--- src/rtl/mosfet_deadtime_driver.sv ---
// Two-leg half-bridge gate driver with per-leg dead-time insertion.
// Takes the 4-bit MOSFET command bus, registers it, and runs one small FSM per
// leg (A = gate0 high / gate2 low, B = gate1 high / gate3 low) that inserts
// DEAD_TIME cycles of both-off on every commutation. A command with high and
// low asserted on the same leg latches a fault and forces both legs off.
//
// Ports:
//   i_clock        system clock
//   i_RESET        asynchronous, active-low reset
//   i_MOSFET       raw gate commands {B lo, A lo, B hi, A hi}
//   i_enable       1 = gating allowed, 0 = all gates off (dead time honoured)
//   i_clear_fault  single-cycle pulse clearing a latched fault
//   o_gate         gate drive, same bit mapping as i_MOSFET
//   o_fault        latched shoot-through-command fault
//   o_switch_count completed dead-time intervals, both legs summed
//   o_debug        {legB_state, legA_state, legB_dt, legA_dt, inv_B, inv_A}
module mosfet_deadtime_driver #(
    parameter int unsigned DEAD_TIME = 25,
    parameter int unsigned CNT_W     = 16
) (
    input  logic             i_clock,
    input  logic             i_RESET,
    input  logic [3:0]       i_MOSFET,
    input  logic             i_enable,
    input  logic             i_clear_fault,
    output logic [3:0]       o_gate,
    output logic             o_fault,
    output logic [CNT_W-1:0] o_switch_count,
    output logic [7:0]       o_debug
);

    localparam int unsigned DT_W = 8;
    localparam logic [DT_W-1:0] DT_LOAD = DT_W'(DEAD_TIME - 1);

    typedef enum logic [1:0] {
        ST_OFF = 2'b00,
        ST_HI  = 2'b01,
        ST_LO  = 2'b10,
        ST_DT  = 2'b11
    } leg_state_e;

    typedef struct packed {
        leg_state_e      state;
        logic [DT_W-1:0] cnt;
        logic            done;
    } leg_next_t;

    logic [3:0]       cmd_q;
    logic             fault_q, fault_d;
    leg_state_e       state_a_q, state_b_q;
    logic [DT_W-1:0]  cnt_a_q, cnt_b_q;
    logic [CNT_W-1:0] count_q, count_d;
    leg_next_t        next_a, next_b;
    logic             inv_a, inv_b, block;
    leg_state_e       tgt_a, tgt_b;

    // Leg state the current command asks for; blocked legs are sent off.
    function automatic leg_state_e leg_target(input logic hi, input logic lo,
                                              input logic blk);
        if (blk)            return ST_OFF;
        else if (hi && !lo) return ST_HI;
        else if (lo && !hi) return ST_LO;
        else                return ST_OFF;
    endfunction

    // One leg's transition: on-states leave through DT, DT resolves to the
    // command present when the countdown expires.
    function automatic leg_next_t leg_next(input leg_state_e st,
                                           input logic [DT_W-1:0] cnt,
                                           input leg_state_e tgt);
        leg_next_t n;
        n.state = st;
        n.cnt   = cnt;
        n.done  = 1'b0;
        case (st)
            ST_OFF: n.state = tgt;
            ST_HI, ST_LO: begin
                if (tgt != st) begin
                    n.state = ST_DT;
                    n.cnt   = DT_LOAD;
                end
            end
            ST_DT: begin
                if (cnt == '0) begin
                    n.state = tgt;
                    n.done  = 1'b1;
                end else begin
                    n.cnt = cnt - DT_W'(1);
                end
            end
            default: n.state = ST_OFF;
        endcase
        return n;
    endfunction

    assign inv_a = cmd_q[0] & cmd_q[2];
    assign inv_b = cmd_q[1] & cmd_q[3];
    // An invalid command blocks on-states in the same cycle it is seen,
    // one cycle before the latched fault flag catches up.
    assign block = ~i_enable | fault_q | inv_a | inv_b;
    assign tgt_a = leg_target(cmd_q[0], cmd_q[2], block);
    assign tgt_b = leg_target(cmd_q[1], cmd_q[3], block);

    // State register
    always_ff @(posedge i_clock or negedge i_RESET) begin
        if (!i_RESET) begin
            cmd_q     <= '0;
            fault_q   <= 1'b0;
            state_a_q <= ST_OFF;
            state_b_q <= ST_OFF;
            cnt_a_q   <= '0;
            cnt_b_q   <= '0;
            count_q   <= '0;
        end else begin
            cmd_q     <= i_MOSFET;
            fault_q   <= fault_d;
            state_a_q <= next_a.state;
            state_b_q <= next_b.state;
            cnt_a_q   <= next_a.cnt;
            cnt_b_q   <= next_b.cnt;
            count_q   <= count_d;
        end
    end

    // Next-state logic
    always_comb begin
        next_a  = leg_next(state_a_q, cnt_a_q, tgt_a);
        next_b  = leg_next(state_b_q, cnt_b_q, tgt_b);
        fault_d = fault_q;
        // A fresh invalid command wins over a simultaneous clear.
        if (inv_a || inv_b) begin
            fault_d = 1'b1;
        end else if (i_clear_fault) begin
            fault_d = 1'b0;
        end
        count_d = count_q + CNT_W'(next_a.done) + CNT_W'(next_b.done);
    end

    // Outputs decoded from registered state only
    always_comb begin
        o_gate         = {state_b_q == ST_LO, state_a_q == ST_LO,
                          state_b_q == ST_HI, state_a_q == ST_HI};
        o_fault        = fault_q;
        o_switch_count = count_q;
        o_debug        = {state_b_q, state_a_q, state_b_q == ST_DT,
                          state_a_q == ST_DT, inv_b, inv_a};
    end

endmodule

--- config.mk ---
export PLATFORM = asap7
export DESIGN_NAME = mosfet_deadtime_driver
export DESIGN_NICKNAME = d
export VERILOG_FILES = /design/src/rtl/mosfet_deadtime_driver.sv
export SDC_FILE = /design/constraint.sdc
export NUM_CORES = 1
export LEC_CHECK = 0
export ABC_AREA = 1
export ABC_CLOCK_PERIOD_IN_PS = 950
export BUFFER_PORTS_ARGS = -buffer_cell BUFx2_ASAP7_75t_R
export CELL_PAD_IN_SITES_DETAIL_PLACEMENT = 1
export CELL_PAD_IN_SITES_GLOBAL_PLACEMENT = 1
export CORE_UTILIZATION = 51
export CORNER = TC
export DETAILED_ROUTE_END_ITERATION = 6
export GPL_TIMING_DRIVEN = 0
export PLACE_DENSITY_LB_ADDON = 0.1
export SYNTH_ARGS = -nofsm -noshare
export SYNTH_HDL_FRONTEND = slang
export SYNTH_SLANG_ARGS = --single-unit
--- constraint.sdc ---
# times in ps, capacitances in fF
create_clock -name i_clock -period 950 [get_ports i_clock]
set_input_delay 47.5 -clock i_clock [delete_from_list [all_inputs] [get_ports i_clock]]
set_output_delay 47.5 -clock i_clock [all_outputs]
set_load 0.5 [all_outputs]
# --- After elaboration in Yosys (flattened, before gate mapping) ---
# Index checks and enable logic that the tools add are counted.
op_classes:
  n_eq_ne: 14
  addsub: 4
  muxes: 22
  bitwise: 6
  n_reduce_logical: 22
ops:
  columns: ["operator", "n"]
  rows:
  - ["$add 16x1->16", 2]
  - ["$pmux 8 s2", 2]
  - ["$mux 10", 2]
  - ["$logic_not 8->1", 2]
  - ["$mux 2", 8]
  - ["$mux 8", 2]
  - ["$sub 8x1->8 const B", 2]
  - ["$pmux 2 s3", 2]
  - ["$eq 2x2->1 const B", 4]
  - ["$ne 2x2->1 const B", 4]
  - ["$mux 1", 6]
  - ["$reduce_and 3->1", 2]
  - ["$reduce_bool 2->1", 3]
  - ["$eq 2x1->1 const B", 2]
  - ["$logic_and 1x1->1", 4]
  - ["$logic_not 1->1", 4]
  - ["$logic_not 2->1", 2]
  - ["$ne 2x1->1 const B", 2]
  - ["$ne 2x2->1", 2]
  - ["$reduce_and 2->1", 2]
  - ["$reduce_or 2->1", 2]
  - ["$or 1x1->1", 3]
  - ["$and 1x1->1", 2]
  - ["$logic_or 1x1->1", 1]
  - ["$not 1->1", 1]
totals:
  in_bits: 8
  reg_bits: 41
  output_inout_bits: 29

# --- Depth between registers and ports, before layout ---
# Gate-level depths: netlist of the first run.
depth:
  depth_word: 8
  ltp_mapped: 14
  depth_no_buf: 14

# --- Worst setup path after synthesis of the first run ---
# Ideal clock, no wire load.
synth_timing:
  kind: "reg2reg"
  from: "reg cnt_a_q[0]"
  to: "reg count_q[6] (netlist: o_switch_count[6])"
  path_buffers: 0
  slack_ps: 573.7
  setup_time_ps: 18.9
  required_time_ps: 931.1
  path_stages_with_launch: 14
  t_arrival_ps: 357.4
  synth_period_minus_slack_ps: 376.3
  cell_sequence: "DFFASRHQNx1 > NAND3x2 > INVx1 > NAND3x1 > INVx1 > NAND2x1 > FAx1 > INVx1 > NOR2x1 > INVx1 > NOR2x1 > NAND2x1 > NOR2x1 > XOR2x2"
synth_via:
  elab_chain_len: 5
synth_lines:
  columns: ["item", "line", "text"]
  rows:
  - ["start, declared", "51", "logic [DT_W-1:0] cnt_a_q, cnt_b_q;"]
  - ["start signal, assigned", "119", "cnt_a_q <= next_a.cnt;"]
  - ["$logic_not 8->1", "84", "if (cnt == '0) begin"]
  - ["$mux 1", "84", null]
  - ["$mux 1", "75", "case (st)"]
  - ["$add 16x1->16 (2 in series)", "136", "count_d = count_q + CNT_W'(next_a.done) + CNT_W'(next_b.done);"]
  - ["named net count_d[6]", "52", "logic [CNT_W-1:0] count_q, count_d;"]
  - ["end signal, assigned", "121", "count_q <= count_d;"]
  - ["end, declared", "52", null]
# The timed path passes the listed nets, and every way through them passes these cells.
# A chain may end at the register's enable or synchronous reset.

# --- Final worst setup path of the first run ---
# Same ends and word-level chain as after synthesis.

==> impl_summary.txt, run 1 <==
----------------------------------------------------
[Placed design]
  Worst setup timing slack at the placement stage ... 546 ps
  Dpl hpwl ... roughly 520 µm
  Placed Instances ... slightly above 400
  Port bufs ... 36
  Placer Congestion ... 0.536
  Cell area after placement ... 44.7 µm²

[Setup path]
  Cells on worst reg2reg path ... 13
  FF-to-FF Start ... cnt_a_q[0]
  Worst-case register-to-register setup slack ... 533 ps
  CP Max Fanout ... 6
  Worst setup path end ... o_switch_count[6]
  Slowest Stage Delay on Critical Path ... a little under 90 ps
  Instance count on the critical path ... 13
  Slowest cell on the critical path ... DFFASRHQNx1_ASAP7_75t_R
  Most frequent cell on the critical path ... INVx1_ASAP7_75t_R
  Arrival time of the worst setup path ... 454 ps
  Start point of the critical path ... cnt_a_q[0]
  Worst reg2reg endpoint ... o_switch_count[6]
  Cells traversed along the worst timing path ... NAND3x2 > INVx1 > NAND3x1 > INVx1 > NAND2x1 > FAx1 > INVx1 > NOR2x1 > INVx1 > NOR2x1 > NAND2x1 > NOR2x1 > XOR2x2
  Top Family by Delay on Critical Path ... simple AND/OR/NAND/NOR gates
  Nature of the critical path startpoint ... flop
  CP Buf/Inv Count ... 4
  Kind of end point of the critical path ... flop
  Required time of the critical path ... roughly 990 ps
  Worst setup path class ... flop to flop

[Route]
  Count of TritonRoute iterations in the first routing pass ... 3
  Routed wire per std cell ... ~1.6 µm
  Number of nets still failing antenna checks after routing ... 0
  Total number of vias ... 2356
  Average via count per standard cell ... between 5 and 6
  M4 routed WL ... 40 µm
  DRC marker count from the first detailed-route iteration ... 39
  Wire length reported by the detailed router ... 649 µm
  Sum of M3 wire segment lengths after detailed routing ... 334 µm
  DRC violations left ... 0
  Sum of routed wire segments on M2 ... 249 µm

[Clock tree]
  Post-CTS setup repair buffer count ... 0
  CTS clock-pin slew for the worst setup and hold paths ... 37 ps
  Source-to-sink clock delay at the later pin of the worst-skew pair ... about 54 ps
  Maximum level of the CTS H-tree ... 2
  Largest buffer count on any clock path ... 2
  Sinks on Clock Net ... between 40 and 50
  TritonCTS clock tree ... done
  Clock root cell ... BUFx2_ASAP7_75t_R
  Inserted Clock Buffers ... 5

[STA]
  Fin crit share ... 43.9%
  Final Hold Violating Endpoints ... 0
  RSZ-0062 raised after global routing ... no
  Maximum clock skew at final layout ... 5.56 ps
  Slew Limit Fails ... 0
  Normalized max-slew margin ... 42.5%
  Worst Slack Setup Final ... 533 ps
  Setup_tns ... 0 ps
  Setup Viol. Count Final ... 0
  Peak clock frequency supported by timing ... 2400 MHz
  Worst Tran Pin Value ... between 150 and 200 ps
  Post-route minimum period ... about 420 ps

[Floorplanning]
  Row Count ... 31
  Die Wd ... between 10 and 15 µm
  Core Box Area ... 72.3 µm²
  Die footprint ... around 110 µm²
  Height of the die ... 10.7 µm
  Starting density of the core ... 53.3%
  I/O pin count ... 37

[Logic synthesis]
  Flip-flop and latch count after synthesis ... 41
  Cell count after synthesis ... 267
  Fraction of the yosys area taken by sequential cells ... roughly two fifths
  Unique cell type count in the Yosys netlist ... 28
  Area share of the largest cell type after synthesis ... 40.3%
  Most area-consuming cells after synthesis ... DFFASRHQNx1_ASAP7_75t_R (40%), AOI21x1_ASAP7_75t_R (7.6%), NOR2x1_ASAP7_75t_R (7.3%)
  Mean post-synth cell area ... 0.144 µm²
  Area leader, netlist ... DFFASRHQNx1_ASAP7_75t_R
  Synthesized cell area ... 38.6 µm²
  Warnings, synthesis ... 1

[Power]
  Power share of the combinational group ... 8.3%
  Share of total power in sequential cells ... between 50% and 60%
  Static Leak ... 37.5 nW
  Share of power burned in the clock network ... between 30 and 40%
  P per Cell Area ... 1450 mW/mm²
  Peak supply drop ... between 0.0005 and 0.0006 V
  Switching power as a share of total power ... 30.3%
  P_int ... 0.0000461 W
  Total net switching power ... 0.0000201 W

[Layout]
  Final non-filler cell total ... between 400 and 500
  Layout Area Growth over Synthesis ... 18.6%
  Number of inserted diodes ... 0
  Fin util ... 63.2%
  # nets final ... 364
  Cell area after layout ... between 40 and 50 µm²
  Proportion of layout cells with a drive suffix above 1 ... 32.1%

[Run]
  Max-cap check violation count ... 0

[Global routing]
  Maximum number of pins on one net before global-route repair ... 42
  GRT Residual Overflow ... 0
  Global-route wire length before repair ... 1120 µm
  Combined global-route utilization of all metal layers ... 7.63%
  Via count of the first global-routing pass ... ~2500

[Status]
  Status ... completed

[Hold path]
  Kind of path behind the tightest hold check ... input port to flop

----------------------------------------------------
power by group through the flow:
stage	sequential (W)	combinational, W	clock, W
final	0.0000352	0.00000549	0.0000256
after global placement	0.0000364	0.00000504	0
after CTS	0.0000352	0.00000546	0.0000258
after detailed placement	0.0000364	0.00000510	0
after global routing	0.0000352	0.00000588	0.0000274
after floorplan	0.0000364	0.00000316	0
per-layer routing:
layer  GRT usage, %  part of all wire (%)  vias up
M7                0                     0        -
M6                0                     0        0
M5             2.44                   3.7        0
M4             2.34                   6.2       26
M3             16.2                    51       78
M2             16.1                    38     1309
M1                -                     -      943
sequential cells by signal, summed over array words and instances (netlist names):
| signal | count |
|---|---|
| state_b_q | 2 |
| cnt_b_q | 8 |
| cnt_a_q | 8 |
| cmd_q | 4 |
| o_switch_count | 16 |
| o_fault | 1 |
| state_a_q | 2 |
kinds of logic (layout without fill, tap and decap cells):
kind of cell             count (synthesis)  after routing  share of synthesized area [%]
AND/OR/NAND/NOR                        112            112                           33.4
XOR/XNOR                                14             14                           5.82
other                                    1             41                          0.113
adder cells (fa/ha/maj)                  1              1                          0.530
flip-flops                              41             41                           40.3
AO/OA/AOI/OAI                           43             43                           12.5
buffers and inverters                   55            103                           7.34
how the worst min path moves through the flow:
stage	cells past startpoint	slack [ps]	from	to
after floorplan	0	26	i_RESET	cmd_q[0]
after global placement	1	53	i_MOSFET[2]	cmd_q[2]
after detailed placement	1	53	i_MOSFET[2]	cmd_q[2]
after CTS	2	3	i_MOSFET[0]	cmd_q[0]
after global routing	2	0.2	i_MOSFET[2]	cmd_q[2]
final	2	5	i_MOSFET[2]	cmd_q[2]
cells in the final DEF, fill, tap and decap left out, types with 4 or more instances in the layout:
cell type	count
BUFx2_ASAP7_75t_R	49
INVx1_ASAP7_75t_R	43
DFFASRHQNx1_ASAP7_75t_R	41
TIEHIx1_ASAP7_75t_R	41
NOR2x1_ASAP7_75t_R	32
AOI21x1_ASAP7_75t_R	25
NAND2x1_ASAP7_75t_R	23
NOR2x2_ASAP7_75t_R	15
XOR2x2_ASAP7_75t_R	13
NAND3x1_ASAP7_75t_R	9
NOR3x1_ASAP7_75t_R	9
AND2x2_ASAP7_75t_R	9
OAI21x1_ASAP7_75t_R	8
NAND2x2_ASAP7_75t_R	7
INVx2_ASAP7_75t_R	6
OA21x2_ASAP7_75t_R	6
AND3x1_ASAP7_75t_R	4
AO21x1_ASAP7_75t_R	4
cell type report:
type | instances | area [µm²]
Buffer | 4 | 0.408
Clock buffer | 7 | 0.612
Fill cell | 554 | 26.6
Inverter | 51 | 2.42
Multi-Input combinational cell | 170 | 20.1
Sequential cell | 41 | 15.5
Tap cell | 62 | 1.81
Tie cell | 41 | 1.79
Timing Repair Buffer | 41 | 2.99
stage by stage:
stage                     total power (W)  hold WS, ps
after floorplan                 0.0000395         26.3
after global placement          0.0000415         52.9
after detailed placement        0.0000415         53.0
after CTS                       0.0000665         3.42
after global routing            0.0000685        0.241
final                           0.0000663         4.58
cell usage after synthesis:
| cell type | instances |
|---|---|
| NOR3x2_ASAP7_75t_R | 1 |
| BUFx2_ASAP7_75t_R | 2 |
| TIEHIx1_ASAP7_75t_R | 1 |
| AND2x4_ASAP7_75t_R | 1 |
| AO21x1_ASAP7_75t_R | 4 |
| DFFASRHQNx1_ASAP7_75t_R | 41 |
| NAND2x2_ASAP7_75t_R | 7 |
| NOR2x1_ASAP7_75t_R | 32 |
| NOR3x1_ASAP7_75t_R | 9 |
| OA21x2_ASAP7_75t_R | 6 |
| FAx1_ASAP7_75t_R | 1 |
| AOI21x1_ASAP7_75t_R | 25 |
| INVx1_ASAP7_75t_R | 43 |
| BUFx6f_ASAP7_75t_R | 1 |
| INVx2_ASAP7_75t_R | 6 |
| BUFx4f_ASAP7_75t_R | 1 |
| NAND3x1_ASAP7_75t_R | 9 |
| NAND2x1_ASAP7_75t_R | 23 |
| AND4x1_ASAP7_75t_R | 1 |
| INVx6_ASAP7_75t_R | 1 |
| NAND3x2_ASAP7_75t_R | 1 |
| XOR2x2_ASAP7_75t_R | 13 |
| INVx3_ASAP7_75t_R | 1 |
| XNOR2x2_ASAP7_75t_R | 1 |
| NOR2x2_ASAP7_75t_R | 15 |
| OAI21x1_ASAP7_75t_R | 8 |
| AND2x2_ASAP7_75t_R | 9 |
| AND3x1_ASAP7_75t_R | 4 |
repair_timing:
| action | CTS | global route |
|---|---|---|
| hold endpoints to repair | 5 | 0 |
| hold buffers | 5 | 0 |
| resized for setup | 0 | 0 |
Note: power is estimated with default switching activity, not from simulation.
==> inputs of run 2 (changes only) <==
ABC_AREA = 0   (was 1)
ABC_CLOCK_PERIOD_IN_PS = 389   (was 950)
CORE_UTILIZATION = 46   (was 51)
clock period = 389 ps   (was 950 ps; I/O delays follow)
==> run 2 against run 1 <==
Critical path depth down 4. Utilization down 1.4 points. Total power rose to 7.2 times the previous value. Sequential cell count unchanged. Sequential power rose to 5.1 times the previous value. Combinational power rose to 39 times the previous value. Global-route usage about the same. Via count down 2.3%. Clock power rose to 3.2 times the previous value. Hold slack better by 2.6 ps. Highest routed layer unchanged.
==> impl_summary.txt, run 2 <==
----------------------------------------------------
[Clock tree]
  Largest buffer count on any clock path ... 2
  Clock root cell ... BUFx2_ASAP7_75t_R
  Inserted Clock Buffers ... 5
  CTS clock-pin slew for the worst setup and hold paths ... roughly 38 ps
  Source-to-sink clock delay at the later pin of the worst-skew pair ... 54 ps
  Maximum level of the CTS H-tree ... 2
  Sinks on Clock Net ... 41
  TritonCTS clock tree ... done

[Logic synthesis]
  Cell types with the highest counts after synthesis ... DFFASRHQNx1_ASAP7_75t_R (41), INVx1_ASAP7_75t_R (29), AND2x2_ASAP7_75t_R (14), XNOR2x2_ASAP7_75t_R (12)
  Area share of the largest cell type after synthesis ... 48.9%
  Synthesized cell area ... 31.8 µm²
  Commonest register cell after synthesis ... DFFASRHQNx1_ASAP7_75t_R
  Fraction of the yosys area taken by sequential cells ... 48.9%
  Flip-flop and latch count after synthesis ... 41
  Cell count after synthesis ... 210
  Area leader, netlist ... DFFASRHQNx1_ASAP7_75t_R
  Most frequently used cell type in the post-synthesis netlist ... DFFASRHQNx1_ASAP7_75t_R
  Most area-consuming cells after synthesis ... DFFASRHQNx1_ASAP7_75t_R (49%), XNOR2x2_ASAP7_75t_R (6.1%), INVx1_ASAP7_75t_R (4.0%)
  Mean post-synth cell area ... 0.151 µm²
  Unique cell type count in the Yosys netlist ... 32
  Asr flop ratio synth ... 100%
  Warnings, synthesis ... 1

[Floorplanning]
  Starting density of the core ... 47.5%
  Height of the die ... 10.3 µm
  I/O pin count ... 37
  Die Wd ... 10.3 µm
  Die footprint ... 106 µm²
  Core Box Area ... 66.9 µm²
  Row Count ... 30

[STA]
  Final Hold Violating Endpoints ... 0
  Post-route minimum period ... ~380 ps
  Normalized max-slew margin ... 41.6%
  Setup Viol. Count Final ... 0
  Worst Slack Setup Final ... ~6.4 ps
  Worst Tran Pin Value ... 187 ps
  RSZ-0062 raised after global routing ... yes
  Slew Limit Fails ... 0
  Peak clock frequency supported by timing ... 2610 MHz
  Fin crit share ... slightly below 100%
  Maximum clock skew at final layout ... around 4.9 ps

[Route]
  DRC marker count from the first detailed-route iteration ... 32
  Routed wire per std cell ... 1.65 µm
  Number of nets still failing antenna checks after routing ... 0
  Total number of vias ... 2302
  Wire length reported by the detailed router ... 634 µm
  DRC violations left ... 0
  Average via count per standard cell ... ~6
  Count of TritonRoute iterations in the first routing pass ... 4

[Setup path]
  Cells traversed along the worst timing path ... OR2x6 > OR5x1 > FAx1 > INVx1 > OR4x1 > BUFx3 > OR2x6 > OR3x1 > XNOR2x2
  CP Max Fanout ... 4
  Most frequent cell on the critical path ... OR2x6_ASAP7_75t_R
  Cells on worst reg2reg path ... 9
  Nature of the critical path startpoint ... flop
  Required time of the critical path ... 429 ps
  FF-to-FF Start ... state_a_q[0]
  Slowest Stage Delay on Critical Path ... 75 ps
  Worst reg2reg endpoint ... o_switch_count[12]
  Kind of end point of the critical path ... flop
  Arrival time of the worst setup path ... 422 ps
  Worst setup path class ... flop to flop
  Slowest cell on the critical path ... DFFASRHQNx1_ASAP7_75t_R
  Worst-case register-to-register setup slack ... 6 ps

[Run]
  Max-cap check violation count ... 0

[Power]
  Share of total power in sequential cells ... 38.0%
  Peak supply drop ... 0.00207 V
  P per Cell Area ... 11500 mW/mm²
  Share of power burned in the clock network ... 17.0%
  Power share of the combinational group ... between 40 and 50%
  Switching power as a share of total power ... between 30 and 40%
  Total net switching power ... about 0.00018 W
  Static Leak ... about 34 nW
  P_int ... 0.000297 W

[Placed design]
  Placer Congestion ... 0.525
  Worst setup timing slack at the placement stage ... -61.5 ps
  Port bufs ... 36
  Cell area after placement ... 37.9 µm²
  Dpl hpwl ... 442 µm

[Global routing]
  Global-route wire length before repair ... 1070 µm
  Combined global-route utilization of all metal layers ... 7.62%
  Via count of the first global-routing pass ... 2328
  Maximum number of pins on one net before global-route repair ... 42
  GRT Residual Overflow ... 0

[Layout]
  Flip-flop count of the largest register after layout ... 16
  Highest-count cells in the layout ignoring fill and taps ... BUFx2_ASAP7_75t_R (58), DFFASRHQNx1_ASAP7_75t_R (41), TIEHIx1_ASAP7_75t_R (41)
  Proportion of layout cells with a drive suffix above 1 ... 40.3%
  Layout Area Growth over Synthesis ... 30.3%
  Number of inserted diodes ... 0
  # nets final ... 333
  Cell area after layout ... 41.4 µm²
  Most common cell after layout, fill and taps aside ... BUFx2_ASAP7_75t_R

[Hold path]
  Kind of path behind the tightest hold check ... input port to asynchronous set/reset pin

[Status]
  Status ... completed

----------------------------------------------------
run 2: worst max path at each step:
stage | from | to | slack, ps | cells past startpoint
after floorplan | state_a_q[1] | o_switch_count[15] | -34 | 10
after global placement | state_a_q[1] | o_switch_count[15] | -58 | 10
after detailed placement | state_a_q[1] | o_switch_count[15] | -61 | 10
after CTS | state_a_q[1] | o_switch_count[12] | -9 | 10
after global routing | state_a_q[0] | o_switch_count[12] | -8 | 9
final | state_a_q[0] | o_switch_count[12] | 6 | 9
run 2: power by group through the flow:
stage	clock network (W)	logic [W]	registers, W
5_1_grt	0.0000856	0.000226	0.000184
3_5_place_dp	0	0.000193	0.000187
2_1_floorplan	0	0.000161	0.000181
4_1_cts	0.0000824	0.000203	0.000182
3_3_place_gp	0	0.000190	0.000186
6_report	0.0000811	0.000214	0.000181
run 2: layout make-up:
class,instances,area (µm²)
multi-input cells,130,14.1
inverters,30,1.39
flip-flops and latches,41,15.5
fillers,530,25.5
plain buffers,6,0.583
well taps,60,1.75
tie cells,41,1.79
repair buffers,69,5.29
clock buffers,8,0.919
run 2: cell families after synthesis:
kind of cell | count (synthesis) | share of synthesized area, %
and+or+nand+nor | 73 | 22.0
xor gates and xnor gates | 12 | 6.06
buffers and inverters | 38 | 6.98
adders and majority gates | 1 | 0.643
other | 1 | 0.138
DFF | 41 | 48.9
AOI/OAI and AO/OA | 44 | 15.2
run 2: critical path, delay by kind of cell, from the launching register on:
family | cells | cell delay, ps
simple gates | 5 | 186
buf+inv | 2 | 42
xor+xnor | 1 | 31
flops | 1 | 75
fa+ha+maj | 1 | 33
run 2: layer usage:
layer / global-route usage (%) / wire [µm] / up-vias
M3: 16.6 / 333 / 112
M1: - / - / 880
M5: 2.02 / 16 / 0
M6: 0 / 0 / 0
M7: 0 / 0 / -
M4: 2.62 / 49 / 23
M2: 15.7 / 235 / 1287
run 2: repair_timing:
item / in CTS / in global routing
pin swaps: 7 / 6
endpoints found under the hold margin: 39 / 0
resized for setup: 3 / 2
hold buffers: 15 / 0
setup endpoints to repair: 11 / 10
setup buffers: 10 / 8
run 2: per-stage QoR:
stage | hold WS [ps] | TNS [ps] | cells | power [W] | util, %
final | 7.22 | 0 | 385 | 0.000476 | 61.9
after global routing | 7.00 | -23.0 | 385 | 0.000495 | 61.9
after CTS | 8.83 | -24.2 | 378 | 0.000467 | 61.0
after detailed placement | 25.0 | -284 | 346 | 0.000379 | 56.6
after global placement | 24.9 | -251 | 346 | 0.000376 | 56.6
after floorplan | -1.71 | -82.6 | 250 | 0.000342 | -
